[src/rtl/fifo_wr_arb_pkg.sv]
`default_nettype none
// ============================================================================
// Module      : fifo_wr_arb_pkg
// Description : Shared types and constants for the FIFO write arbiter.
// Revision    : 1.0 - initial release
// ============================================================================
package fifo_wr_arb_pkg;

  typedef enum logic [0:0] {
    ARB   = 1'b0,
    BURST = 1'b1
  } arb_state_e;

  localparam int STAT_WIDTH = 16;
  localparam logic [STAT_WIDTH-1:0] STAT_MAX = 16'hFFFF;

  // Wide enough for HOLD_MAX up to 15.
  localparam int CNT_WIDTH = 4;

  function automatic logic [STAT_WIDTH-1:0] stat_inc(input logic [STAT_WIDTH-1:0] v);
    return (v == STAT_MAX) ? v : v + 1'b1;
  endfunction

endpackage
`default_nettype wire

[src/rtl/fifo_wr_arbiter_rr_pick.sv]
`default_nettype none
// ============================================================================
// Module      : rr_pick
// Description : Combinational search for the first set request bit at or
//               after a pointer, wrapping modulo N.
// Revision    : 1.0 - initial release
// ============================================================================
module rr_pick #(
  parameter int N   = 4,
  parameter int IDW = $clog2(N)
) (
  input  logic [N-1:0]   req,
  input  logic [IDW-1:0] ptr,
  output logic [IDW-1:0] idx,
  output logic           any
);

  // Walk offsets from farthest to nearest so the nearest hit overwrites.
  always_comb begin
    idx = '0;
    any = 1'b0;
    for (int k = N - 1; k >= 0; k--) begin
      if (req[(int'(ptr) + k) % N]) begin
        idx = IDW'((int'(ptr) + k) % N);
        any = 1'b1;
      end
    end
  end

endmodule
`default_nettype wire

[src/rtl/fifo_wr_arbiter.sv]
`default_nettype none
// ============================================================================
// Module      : fifo_wr_arbiter
// Description : Round-robin burst arbiter sharing one FIFO write port among
//               NUM_REQ valid/ready producers. Optional per-producer beat
//               statistics are built when FIFO_WR_ARB_STATS_EN is defined.
// Revision    : 1.0 - initial release
// ============================================================================
module fifo_wr_arbiter
  import fifo_wr_arb_pkg::*;
#(
  parameter int NUM_REQ    = 4,
  parameter int DATA_WIDTH = 8,
  parameter int HOLD_MAX   = 4
) (
  input  logic                           clk,
  input  logic                           rst_n,
  input  logic [NUM_REQ-1:0]             req_valid,
  input  logic [NUM_REQ*DATA_WIDTH-1:0]  req_data,
  input  logic [NUM_REQ-1:0]             req_last,
  output logic [NUM_REQ-1:0]             req_ready,
  output logic                           fifo_wr_en,
  output logic [DATA_WIDTH-1:0]          fifo_wr_data,
  input  logic                           fifo_full,
  output logic [$clog2(NUM_REQ)-1:0]     gnt_id,
  output logic                           gnt_active,
  input  logic                           stat_clr,
  output logic [NUM_REQ*STAT_WIDTH-1:0]  stat_beats
);

  localparam int IDW = $clog2(NUM_REQ);
  localparam logic [CNT_WIDTH-1:0] c_last_beat = CNT_WIDTH'(HOLD_MAX - 1);
  localparam logic [IDW-1:0]       c_last_id   = IDW'(NUM_REQ - 1);

  arb_state_e           r_state, w_state_nxt;
  logic [IDW-1:0]       r_rr_ptr, w_rr_ptr_nxt;
  logic [IDW-1:0]       r_gnt_id, w_gnt_id_nxt;
  logic [CNT_WIDTH-1:0] r_beat_cnt, w_beat_cnt_nxt;
  logic [IDW-1:0]       w_pick_idx;
  logic                 w_pick_any;
  logic                 w_accept;
  logic                 w_release;
  logic [DATA_WIDTH-1:0] w_gnt_data;

  rr_pick #(
    .N   (NUM_REQ),
    .IDW (IDW)
  ) u_rr_pick (
    .req (req_valid),
    .ptr (r_rr_ptr),
    .idx (w_pick_idx),
    .any (w_pick_any)
  );

  assign w_gnt_data = req_data[int'(r_gnt_id)*DATA_WIDTH +: DATA_WIDTH];
  assign w_accept   = (r_state == BURST) && req_valid[r_gnt_id] && !fifo_full;
  assign w_release  = w_accept && (req_last[r_gnt_id] || (r_beat_cnt == c_last_beat));

  always_ff @(posedge clk or negedge rst_n) begin
    if (!rst_n) begin
      r_state    <= ARB;
      r_rr_ptr   <= '0;
      r_gnt_id   <= '0;
      r_beat_cnt <= '0;
    end else begin
      r_state    <= w_state_nxt;
      r_rr_ptr   <= w_rr_ptr_nxt;
      r_gnt_id   <= w_gnt_id_nxt;
      r_beat_cnt <= w_beat_cnt_nxt;
    end
  end

  always_comb begin
    w_state_nxt    = r_state;
    w_rr_ptr_nxt   = r_rr_ptr;
    w_gnt_id_nxt   = r_gnt_id;
    w_beat_cnt_nxt = r_beat_cnt;
    req_ready      = '0;
    unique case (r_state)
      ARB: begin
        if (w_pick_any) begin
          w_gnt_id_nxt = w_pick_idx;
          w_state_nxt  = BURST;
        end
      end
      BURST: begin
        req_ready[r_gnt_id] = !fifo_full;
        if (w_release) begin
          w_state_nxt    = ARB;
          w_rr_ptr_nxt   = (r_gnt_id == c_last_id) ? '0 : r_gnt_id + 1'b1;
          w_beat_cnt_nxt = '0;
        end else if (w_accept) begin
          w_beat_cnt_nxt = r_beat_cnt + 1'b1;
        end
      end
      default: w_state_nxt = ARB;
    endcase
  end

  assign gnt_id       = r_gnt_id;
  assign gnt_active   = (r_state == BURST);
  assign fifo_wr_en   = w_accept;
  assign fifo_wr_data = gnt_active ? w_gnt_data : '0;

`ifdef FIFO_WR_ARB_STATS_EN
  for (genvar g = 0; g < NUM_REQ; g++) begin : g_stat
    logic [STAT_WIDTH-1:0] r_cnt;
    // A clear in the same cycle as an accept takes priority.
    always_ff @(posedge clk or negedge rst_n) begin
      if (!rst_n) begin
        r_cnt <= '0;
      end else if (stat_clr) begin
        r_cnt <= '0;
      end else if (w_accept && (r_gnt_id == IDW'(g))) begin
        r_cnt <= stat_inc(r_cnt);
      end
    end
    assign stat_beats[g*STAT_WIDTH +: STAT_WIDTH] = r_cnt;
  end
`else
  logic w_unused_stat_clr;
  assign w_unused_stat_clr = stat_clr;
  assign stat_beats        = '0;
`endif

endmodule
`default_nettype wire

[config.mk]
export PLATFORM = asap7
export DESIGN_NAME = fifo_wr_arbiter
export DESIGN_NICKNAME = d
export VERILOG_FILES = /design/src/rtl/fifo_wr_arb_pkg.sv /design/src/rtl/fifo_wr_arbiter_rr_pick.sv /design/src/rtl/fifo_wr_arbiter.sv
export SDC_FILE = /design/constraint.sdc
export NUM_CORES = 1
export LEC_CHECK = 0
export ABC_AREA = 1
export BUFFER_PORTS_ARGS = -buffer_cell BUFx2_ASAP7_75t_R
export CAP_MARGIN = 10
export CORE_MARGIN = 3
export CORE_UTILIZATION = 38
export CORNER = BC
export CTS_CLUSTER_SIZE = 14
export DETAILED_ROUTE_END_ITERATION = 8
export HOLD_SLACK_MARGIN = 8.0
export MAX_ROUTING_LAYER = M5
export PLACE_DENSITY = 0.78
export SYNTH_ARGS = -nofsm -noshare
export SYNTH_HDL_FRONTEND = slang
export SYNTH_SLANG_ARGS = --single-unit
[constraint.sdc]
# times in ps, capacitances in fF
create_clock -name clk -period 190 [get_ports clk]
set_clock_uncertainty 15 [all_clocks]
set_input_delay 38 -clock clk [delete_from_list [all_inputs] [get_ports clk]]
set_output_delay 38 -clock clk [all_outputs]
set_load 2 [all_outputs]
==> results of run 1 <==
worst max path at each step:
stage | startpoint | end | slack (ps) | depth (start not counted)
6_report | gnt_id[0] | fifo_wr_data[7] | -31 | 6
5_1_grt | gnt_id[0] | fifo_wr_data[7] | -37 | 6
4_1_cts | gnt_id[0] | fifo_wr_data[6] | -31 | 6
3_5_place_dp | gnt_id[1] | fifo_wr_data[5] | -4 | 6
3_3_place_gp | gnt_id[0] | fifo_wr_en | -3 | 5
2_1_floorplan | gnt_id[0] | r_beat_cnt[1] | -10 | 7
worst register-to-register path, stage delays in order, from the launching register on:
cell and delay [ps]:
DFFASRHQNx1 42, BUFx6f 19, NOR2x2 13, BUFx6f 16, BUFx6f 12, BUFx6f 12, AOI22x1 9, AND3x1 23
BUFx6f 17, NOR2x2 11, OAI21x1 9
registers in the layout (all words and copies together), names as in the netlist:
name,count
gnt_active,1
r_rr_ptr,2
gnt_id,2
r_beat_cnt,4
report_power, final:
group	total, uW	leakage (uW)	switching [uW]	internal, uW
clock	51.2	0.000174	23.4	27.8
combinational	1090	0.0143	544	546
sequential	142	0.00102	24.5	117
cells in the mapped netlist:
cell          n
AOI22x1       4
BUFx2        69
BUFx4f        1
NAND3x1       2
NOR3x1        1
NAND2x1      16
DFFASRHQNx1   9
XNOR2x2       1
AND3x1        5
INVx5         1
AO22x1       16
AND2x2        3
INVx2         2
INVx6         1
OA21x2       10
AOI21x1       7
NOR2x2        4
AOI211x1      1
NOR2x1        8
INVx1        12
AO21x1        1
TIELOx1       1
XOR2x2        2
OR4x1         1
OAI21x1      14
TIEHIx1       1
BUFx3         2
INVx4         2
routing by layer:
layer  part of all wire (%)  up-vias  global-route usage, %
M1                        -      699                      -
M2                       38      894                   10.6
M3                       39      164                   8.45
M4                       16       49                   3.35
M5                      6.8        0                   1.39
M6                        0        0                      -
M7                        0        -                      -
final cells by class:
type | instances | area, sq um | share of cell area [%]
Clock buffer | 4 | 0.292 | 1.00
Multi-Input combinational cell | 98 | 11.4 | 39.1
Tie cell | 73 | 3.19 | 11.0
Timing Repair Buffer | 89 | 8.21 | 28.3
Inverter | 18 | 1.05 | 3.62
Sequential cell | 9 | 3.41 | 11.8
Tap cell | 52 | 1.52 | 5.22
timing repair:
action,CTS,global route
endpoints found under the setup margin,20,22
pin swaps,11,13
gates cloned,3,0
setup buffers,9,2
hold buffers,2,0
gates resized for setup,30,7
hold endpoints to repair,9,0
logic make-up (layout without fill, tap and decap cells):
logic type / count (synthesis) / count (layout) / share of synthesized area [%]
buf+inv: 90 / 111 / 30.7
compound gates: 53 / 53 / 31.0
simple gates: 40 / 42 / 19.1
flops: 9 / 9 / 16.5
xor+xnor: 3 / 3 / 2.32
other cells: 2 / 73 / 0.422
through the flow:
step | utilization [%] | setup slack, ps
after global routing | 56.3 | -36.5
after floorplan | - | -9.99
after detailed placement | 50.5 | -3.75
final | 56.3 | -30.9
after CTS | 55.2 | -30.9
after global placement | 50.5 | -2.77
==> results.toml, run 1 <==
[layout]
syn_to_final_growth_pct = 40.1
fill_cells = 294
final_common_cell = "TIELOx1"
layout-drive-gt1-share_pct = 43.3
final_area_sq_um = 29.0
stdcell_count = 343
nets = 336
final_cell_mix = "TIELOx1, BUFx2, BUFx3"
antenna-diode-count = 0

[detailed_routing]
via_per_inst = 5.27
routed-via-count = 1806
wirelength_um = 767
wl_per_cell_um = 2.24
drtAntennaViolNets = 0
wl_m4_um = 125
drt_iter0_drc = 15
wl_m2_um = 291
wl_m3_um = 298
drt_first_pass_iters = 2
drc = 0

[worst_setup_path]
required_ps = 137
reg2regPathDepth = 10
cp_slowest_stage_delay_ps = 42
worst-path-buf-inv = 3
path_class = "register to output pin"
cpLargestDelayFamily = "buffers and inverters"
critPathArrivalTime_ps = 168
worstPathCellList = "BUFx6f > NOR2x2 > BUFx6f > AO22x1 > OA21x2 > BUFx6f"
regToRegSetupSlack_ps = -22
cp_slowest_cell = "DFFASRHQNx1"
start_kind = "register"
end_kind = "output pin"
timing.rr.end = "gnt_active"
crit_top_cell = "BUFx6f"
r2r_start = "gnt_id[0]"
crit_fanout = 5

[floorplanning]
start_util_pct = 40.2
die_x_um = 13.4
core_sq_um = 51.6
dieArea_sq_um = 179
die_y_um = 13.4
fp-row-count = 26
ios = 124

[sta]
max_freq_mhz = 4530
min_period_ps = 221
fin_ws_ps = -30.9
final_hold_viol_count = 0
fin_hold_ws_ps = 14.5
setup_violations = 20
fin_crit_sh_pct = 116
tns_ps = -452
rsz0062_at_grt = "true"
worst-slew-pin-transition_ps = 30.5
slew_headroom_pct = 90.5
report.final.slew_viol_count = 0

[synth]
yosys.area.top_type_share_pct = 24.3
syn_inst = 197
seq_area_frac_synth_pct = 16.5
yosys-top-cells-area = "BUFx2, DFFASRHQNx1, AO22x1, OAI21x1, NAND2x1"
synth_area_sq_um = 20.7
yosysUniqueCellTypes = 28
synth.avg_cell_area_sq_um = 0.105
yosysWarnings = 1
synth-seq-cells = 9
yosysTopAreaCell = "BUFx2"

[global_route]
overflow = 0
grt_pass1_wl_um = 1050
grtUsageTotal_pct = 6.31
grt_max_degree = 14
grt_pass1_vias = 1673

[min_path]
worstHoldPathType = "input port to asynchronous set/reset pin"

[power_and_ir_drop]
finalPower_uw = 1280
vdd_drop_max_v = 0.00906
power_density_nw_per_um2 = 44200
p_leak_uw = 0.0155

[clock_tree]
htree_num_levels = 1
cts_root_buf = "BUFx2"
clk_latency_ps = 28
clk_pin_slew_ps = 13
cts_tree = "built"
ctsLongestPathBuffers = 2
cts.sink_count = 9
cts_buffers = 3

[status]
outcome = "finished with violations"
violations = "setup timing"

[place]
dp_hpwl_um = 666
gp_congestion = 0.551
dp_cells = 323
placed_area_sq_um = 26.0
port_buffers = 58

[job]
max-cap-violations = 0
Power figures use the tool's default switching activity.
==> inputs of run 2 (changes only) <==
Settings changed: CTS_BUF_LIST set to BUFx8_ASAP7_75t_R BUFx16f_ASAP7_75t_R.
==> results.toml, run 2 (synthesis results as in run 1) <==
[status]
outcome = "finished with violations"
violations = "setup timing"

[layout]
multi_input_area_sq_um = 11.4
largest_reg_flops = 4
fill_cells = 293
final_cell_mix = "TIELOx1, BUFx2, BUFx3"
syn_to_final_growth_pct = 41.5
layout-drive-gt1-share_pct = 43.0
final-seq-area_sq_um = 3.41
final_common_cell = "TIELOx1"
top_register = "r_beat_cnt"
nets = 336
antenna-diode-count = 0

[floorplanning]
fp-row-count = 26
ios = 124
core_sq_um = 51.6
die_y_um = 13.4
start_util_pct = 40.2
die_x_um = 13.4
dieArea_sq_um = 179

[power_and_ir_drop]
finalPower_uw = 1330
vdd_drop_max_v = 0.00896
p_leak_uw = 0.0158
power_density_nw_per_um2 = 45400

[place]
gp_congestion = 0.551
place_ws_ps = -3.75
port_buffers = 58
dp_hpwl_um = 666

[min_path]
worstHoldPathType = "input port to asynchronous set/reset pin"

[global_route]
grt_max_degree = 14
overflow = 0
grt_pass1_wl_um = 1070
grt_pass1_vias = 1677
grtUsageTotal_pct = 6.42

[detailed_routing]
wirelength_um = 770
drt_iter0_drc = 31
drtAntennaViolNets = 0
via_per_inst = 5.30
wl_per_cell_um = 2.24
drt_first_pass_iters = 2
routed-via-count = 1817
drc = 0

[sta]
fin_hold_ws_ps = 13.0
rsz0062_at_grt = "true"
setup_violations = 20
final_hold_viol_count = 0
slew_headroom_pct = 90.5
worst-slew-pin-transition_ps = 30.5
min_period_ps = 223
fin_crit_sh_pct = 117
max_freq_mhz = 4480
fin_ws_ps = -33.2
report.final.slew_viol_count = 0

[worst_setup_path]
critPathArrivalTime_ps = 170
timing.rr.end = "gnt_active"
required_ps = 137
crit_fanout = 5
reg2regPathDepth = 10
cp_slowest_cell = "DFFASRHQNx1"
cp_slowest_stage_delay_ps = 41
end_kind = "output pin"
start_kind = "register"
regToRegSetupSlack_ps = -20
path_class = "register to output pin"
r2r_start = "gnt_id[0]"
worstPathCellList = "BUFx6f > NOR2x2 > BUFx6f > AO22x1 > OA21x2 > BUFx6f"
crit_top_cell = "BUFx6f"

[clock_tree]
cts_root_buf = "BUFx8"
clk_pin_slew_ps = 8
ctsLongestPathBuffers = 2
cts_buffers = 3
htree_num_levels = 1
cts.sink_count = 9
cts_tree = "built"
clk_latency_ps = 32

[job]
max-cap-violations = 0
run 2: cell count changes in the layout (fill, tap and decap cells not counted):
cell / previous run / this run
INVx1: 11 / 12
BUFx3: 23 / 24
BUFx2: 51 / 46
BUFx8: 0 / 3
run 2: routing by layer:
layer	wire length, um	track usage, %	up-vias
M7	0	-	-
M6	0	-	0
M1	-	-	699
M4	128	3.35	51
M3	297	8.53	175
M2	290	10.7	892
M5	54	1.66	0
run 2: critical path: cells and delay by family (launching register included):
kind,cells,cell delay [ps]
DFF,1,41
and+or+nand+nor,1,13
buffers and inverters,3,46
AOI/OAI and AO/OA,2,36
run 2: what timing repair did:
item                                    4_1_cts  5_1_grt
resized for setup                            30        8
gates cloned                                  3        0
pin swaps                                    12       10
setup buffers                                10        1
hold buffers                                  2        0
endpoints found under the setup margin       15       24
endpoints found under the hold margin         9        0
run 2: stage by stage:
stage               area (sq um)  setup TNS, ps  util (%)  instances
floorplan                   23.9           -121         -        268
global placement            26.0          -17.3      50.5        323
detailed placement          26.0          -24.4      50.5        323
CTS                         28.8           -464      55.9        342
global route                29.3           -584      56.9        343
finish                      29.3           -477      56.9        343
run 2: how the worst max path moves through the flow:
stage               from              end  slack [ps]  depth (start not counted)
2_1_floorplan  gnt_id[0]    r_beat_cnt[1]         -10                          7
3_3_place_gp   gnt_id[0]       fifo_wr_en          -3                          5
3_5_place_dp   gnt_id[1]  fifo_wr_data[5]          -4                          6
4_1_cts        gnt_id[0]  fifo_wr_data[6]         -33                          6
5_1_grt        gnt_id[0]  fifo_wr_data[7]         -38                          6
6_report       gnt_id[0]  fifo_wr_data[7]         -33                          6
run 2: final cells by class:
cell class / count / share of cell area (%)
Inverter: 18 / 3.58
Timing Repair Buffer: 89 / 28.0
Clock inverter: 1 / 0.149
Tap cell: 52 / 5.17
Multi-Input combinational cell: 98 / 38.7
Tie cell: 73 / 10.9
Sequential cell: 9 / 11.6
Clock buffer: 3 / 1.79
run 2: report_power, final:
part           switching (uW)  leakage (uW)  internal (uW)
clock                    26.9      0.000473           72.3
sequential               24.5       0.00102            118
combinational             543        0.0143            547
==> inputs of run 3 (changes only) <==
Settings changed: CORE_ASPECT_RATIO set to 1.4.
==> results.toml, run 3 (synthesis results as in run 1) <==
[floorplanning]
ios = 124
dieArea_sq_um = 180
die_x_um = 12.2
fp-row-count = 31
die_y_um = 14.7
core_sq_um = 52.0
start_util_pct = 39.9

[global_route]
grt_pass1_wl_um = 1100
overflow = 0
grt_max_degree = 14
grtUsageTotal_pct = 6.55
grt_pass1_vias = 1715

[layout]
syn_to_final_growth_pct = 41.8
top_register = "r_beat_cnt"
layout-drive-gt1-share_pct = 44.8
fill_cells = 300
final_area_sq_um = 29.4
multi_input_area_sq_um = 11.4
final_cell_mix = "TIELOx1, BUFx2, BUFx3"
nets = 335
final_core_util_pct = 56.5
antenna-diode-count = 0
final_common_cell = "TIELOx1"
largest_reg_flops = 4
final-seq-area_sq_um = 3.41

[status]
outcome = "finished with violations"
violations = "setup timing"

[worst_setup_path]
cp_slowest_cell = "DFFASRHQNx1"
start_kind = "register"
crit_top_cell = "BUFx6f"
r2r_start = "gnt_id[1]"
worstPathCellList = "BUFx6f > NOR2x2 > BUFx6f > AO22x2 > OA21x2 > BUFx3"
crit_fanout = 5
end_kind = "output pin"
path_class = "register to output pin"
required_ps = 137
critPathArrivalTime_ps = 169
cp_slowest_stage_delay_ps = 41
critical_path.startpoint = "gnt_id[1]"

[detailed_routing]
routed-via-count = 1771
drc = 0
wirelength_um = 764
drt_iter0_drc = 16
wl_per_cell_um = 2.17
drtAntennaViolNets = 0
drt_first_pass_iters = 2
via_per_inst = 5.03

[clock_tree]
cts_tree = "built"
cts.sink_count = 9
clk_pin_slew_ps = 8
ctsLongestPathBuffers = 2
htree_num_levels = 1
clk_latency_ps = 32
cts_buffers = 3
cts_root_buf = "BUFx8"

[sta]
max_freq_mhz = 4510
fin_ws_ps = -31.8
slew_headroom_pct = 90.2
final_hold_viol_count = 0
report.final.slew_viol_count = 0
fin_crit_sh_pct = 117
worst-slew-pin-transition_ps = 31.4
setup_violations = 20
min_period_ps = 222
rsz0062_at_grt = "true"

[place]
placed_area_sq_um = 26.5
gp_congestion = 0.598
port_buffers = 58
dp_hpwl_um = 676

[power_and_ir_drop]
vdd_drop_max_v = 0.00817
p_leak_uw = 0.0156
power_density_nw_per_um2 = 44500

[job]
max-cap-violations = 0

[min_path]
worstHoldPathType = "input port to asynchronous set/reset pin"
## run 3: cell types whose count changed in the layout (fill, tap and decap cells not counted), sizes merged
cell,delta
BUF,-1
## run 3: path summary, 6_finish.rpt
path                              endpoint  slack (ps)  depth (start not counted)
hold / removal               r_beat_cnt[3]          13                          3
setup / recovery           fifo_wr_data[4]         -32                          6
max in group asynchronous        gnt_id[1]         137                          3
hold reg to reg              r_beat_cnt[2]          24                          1
setup reg to reg                gnt_active         -19                         10
min in group clk             r_beat_cnt[2]          24                          1
## run 3: where the power goes
part / total [uW] / internal (uW) / switching, uW
Clock: 98.5 / 72.3 / 26.3
Sequential: 144 / 118 / 26.5
Combinational: 1060 / 527 / 536
Total: 1310 / 717 / 589
## run 3: cell type report
| type | instances | area share [%] |
|---|---|---|
| Sequential cell | 9 | 11.6 |
| Tap cell | 62 | 6.15 |
| Clock buffer | 3 | 1.79 |
| Inverter | 18 | 3.62 |
| Tie cell | 73 | 10.9 |
| Clock inverter | 1 | 0.149 |
| Timing Repair Buffer | 88 | 26.9 |
| Multi-Input combinational cell | 98 | 38.9 |
## run 3: per-layer routing
layer / vias to the layer above / track usage [%] / wire (um)
M4: 36 / 4.94 / 150
M3: 152 / 7.89 / 270
M7: - / - / 0
M2: 886 / 10.6 / 300
M1: 697 / - / -
M5: 0 / 1.58 / 43
M6: 0 / - / 0
## run 3: per-stage QoR
step / TNS (ps) / worst slack [ps] / std cells / total power (uW) / hold WS (ps)
5_1_grt: -542 / -36.6 / 352 / 1370 / 13.9
3_3_place_gp: -16.7 / -3.39 / 335 / 1050 / 23.2
3_5_place_dp: -20.2 / -3.69 / 335 / 1050 / 23.2
2_1_floorplan: -121 / -9.99 / 268 / 856 / 6.10
6_report: -440 / -31.8 / 352 / 1310 / 13.1
4_1_cts: -375 / -32.4 / 350 / 1270 / 13.1
## run 3: critical path: cells and delay by family, from the launching register on
family	cells	cell delay [ps]
AND/OR/NAND/NOR	1	12
AO/OA/AOI/OAI	2	35
buffers and inverters	3	47
flip-flops	1	41
## run 3: repair_timing
item / in CTS / in global routing
setup buffers: 7 / 2
hold endpoints to repair: 9 / 0
hold buffers: 2 / 0
gates cloned: 3 / 0
resized for setup: 30 / 9
pin swaps: 13 / 11
setup endpoints to repair: 15 / 23
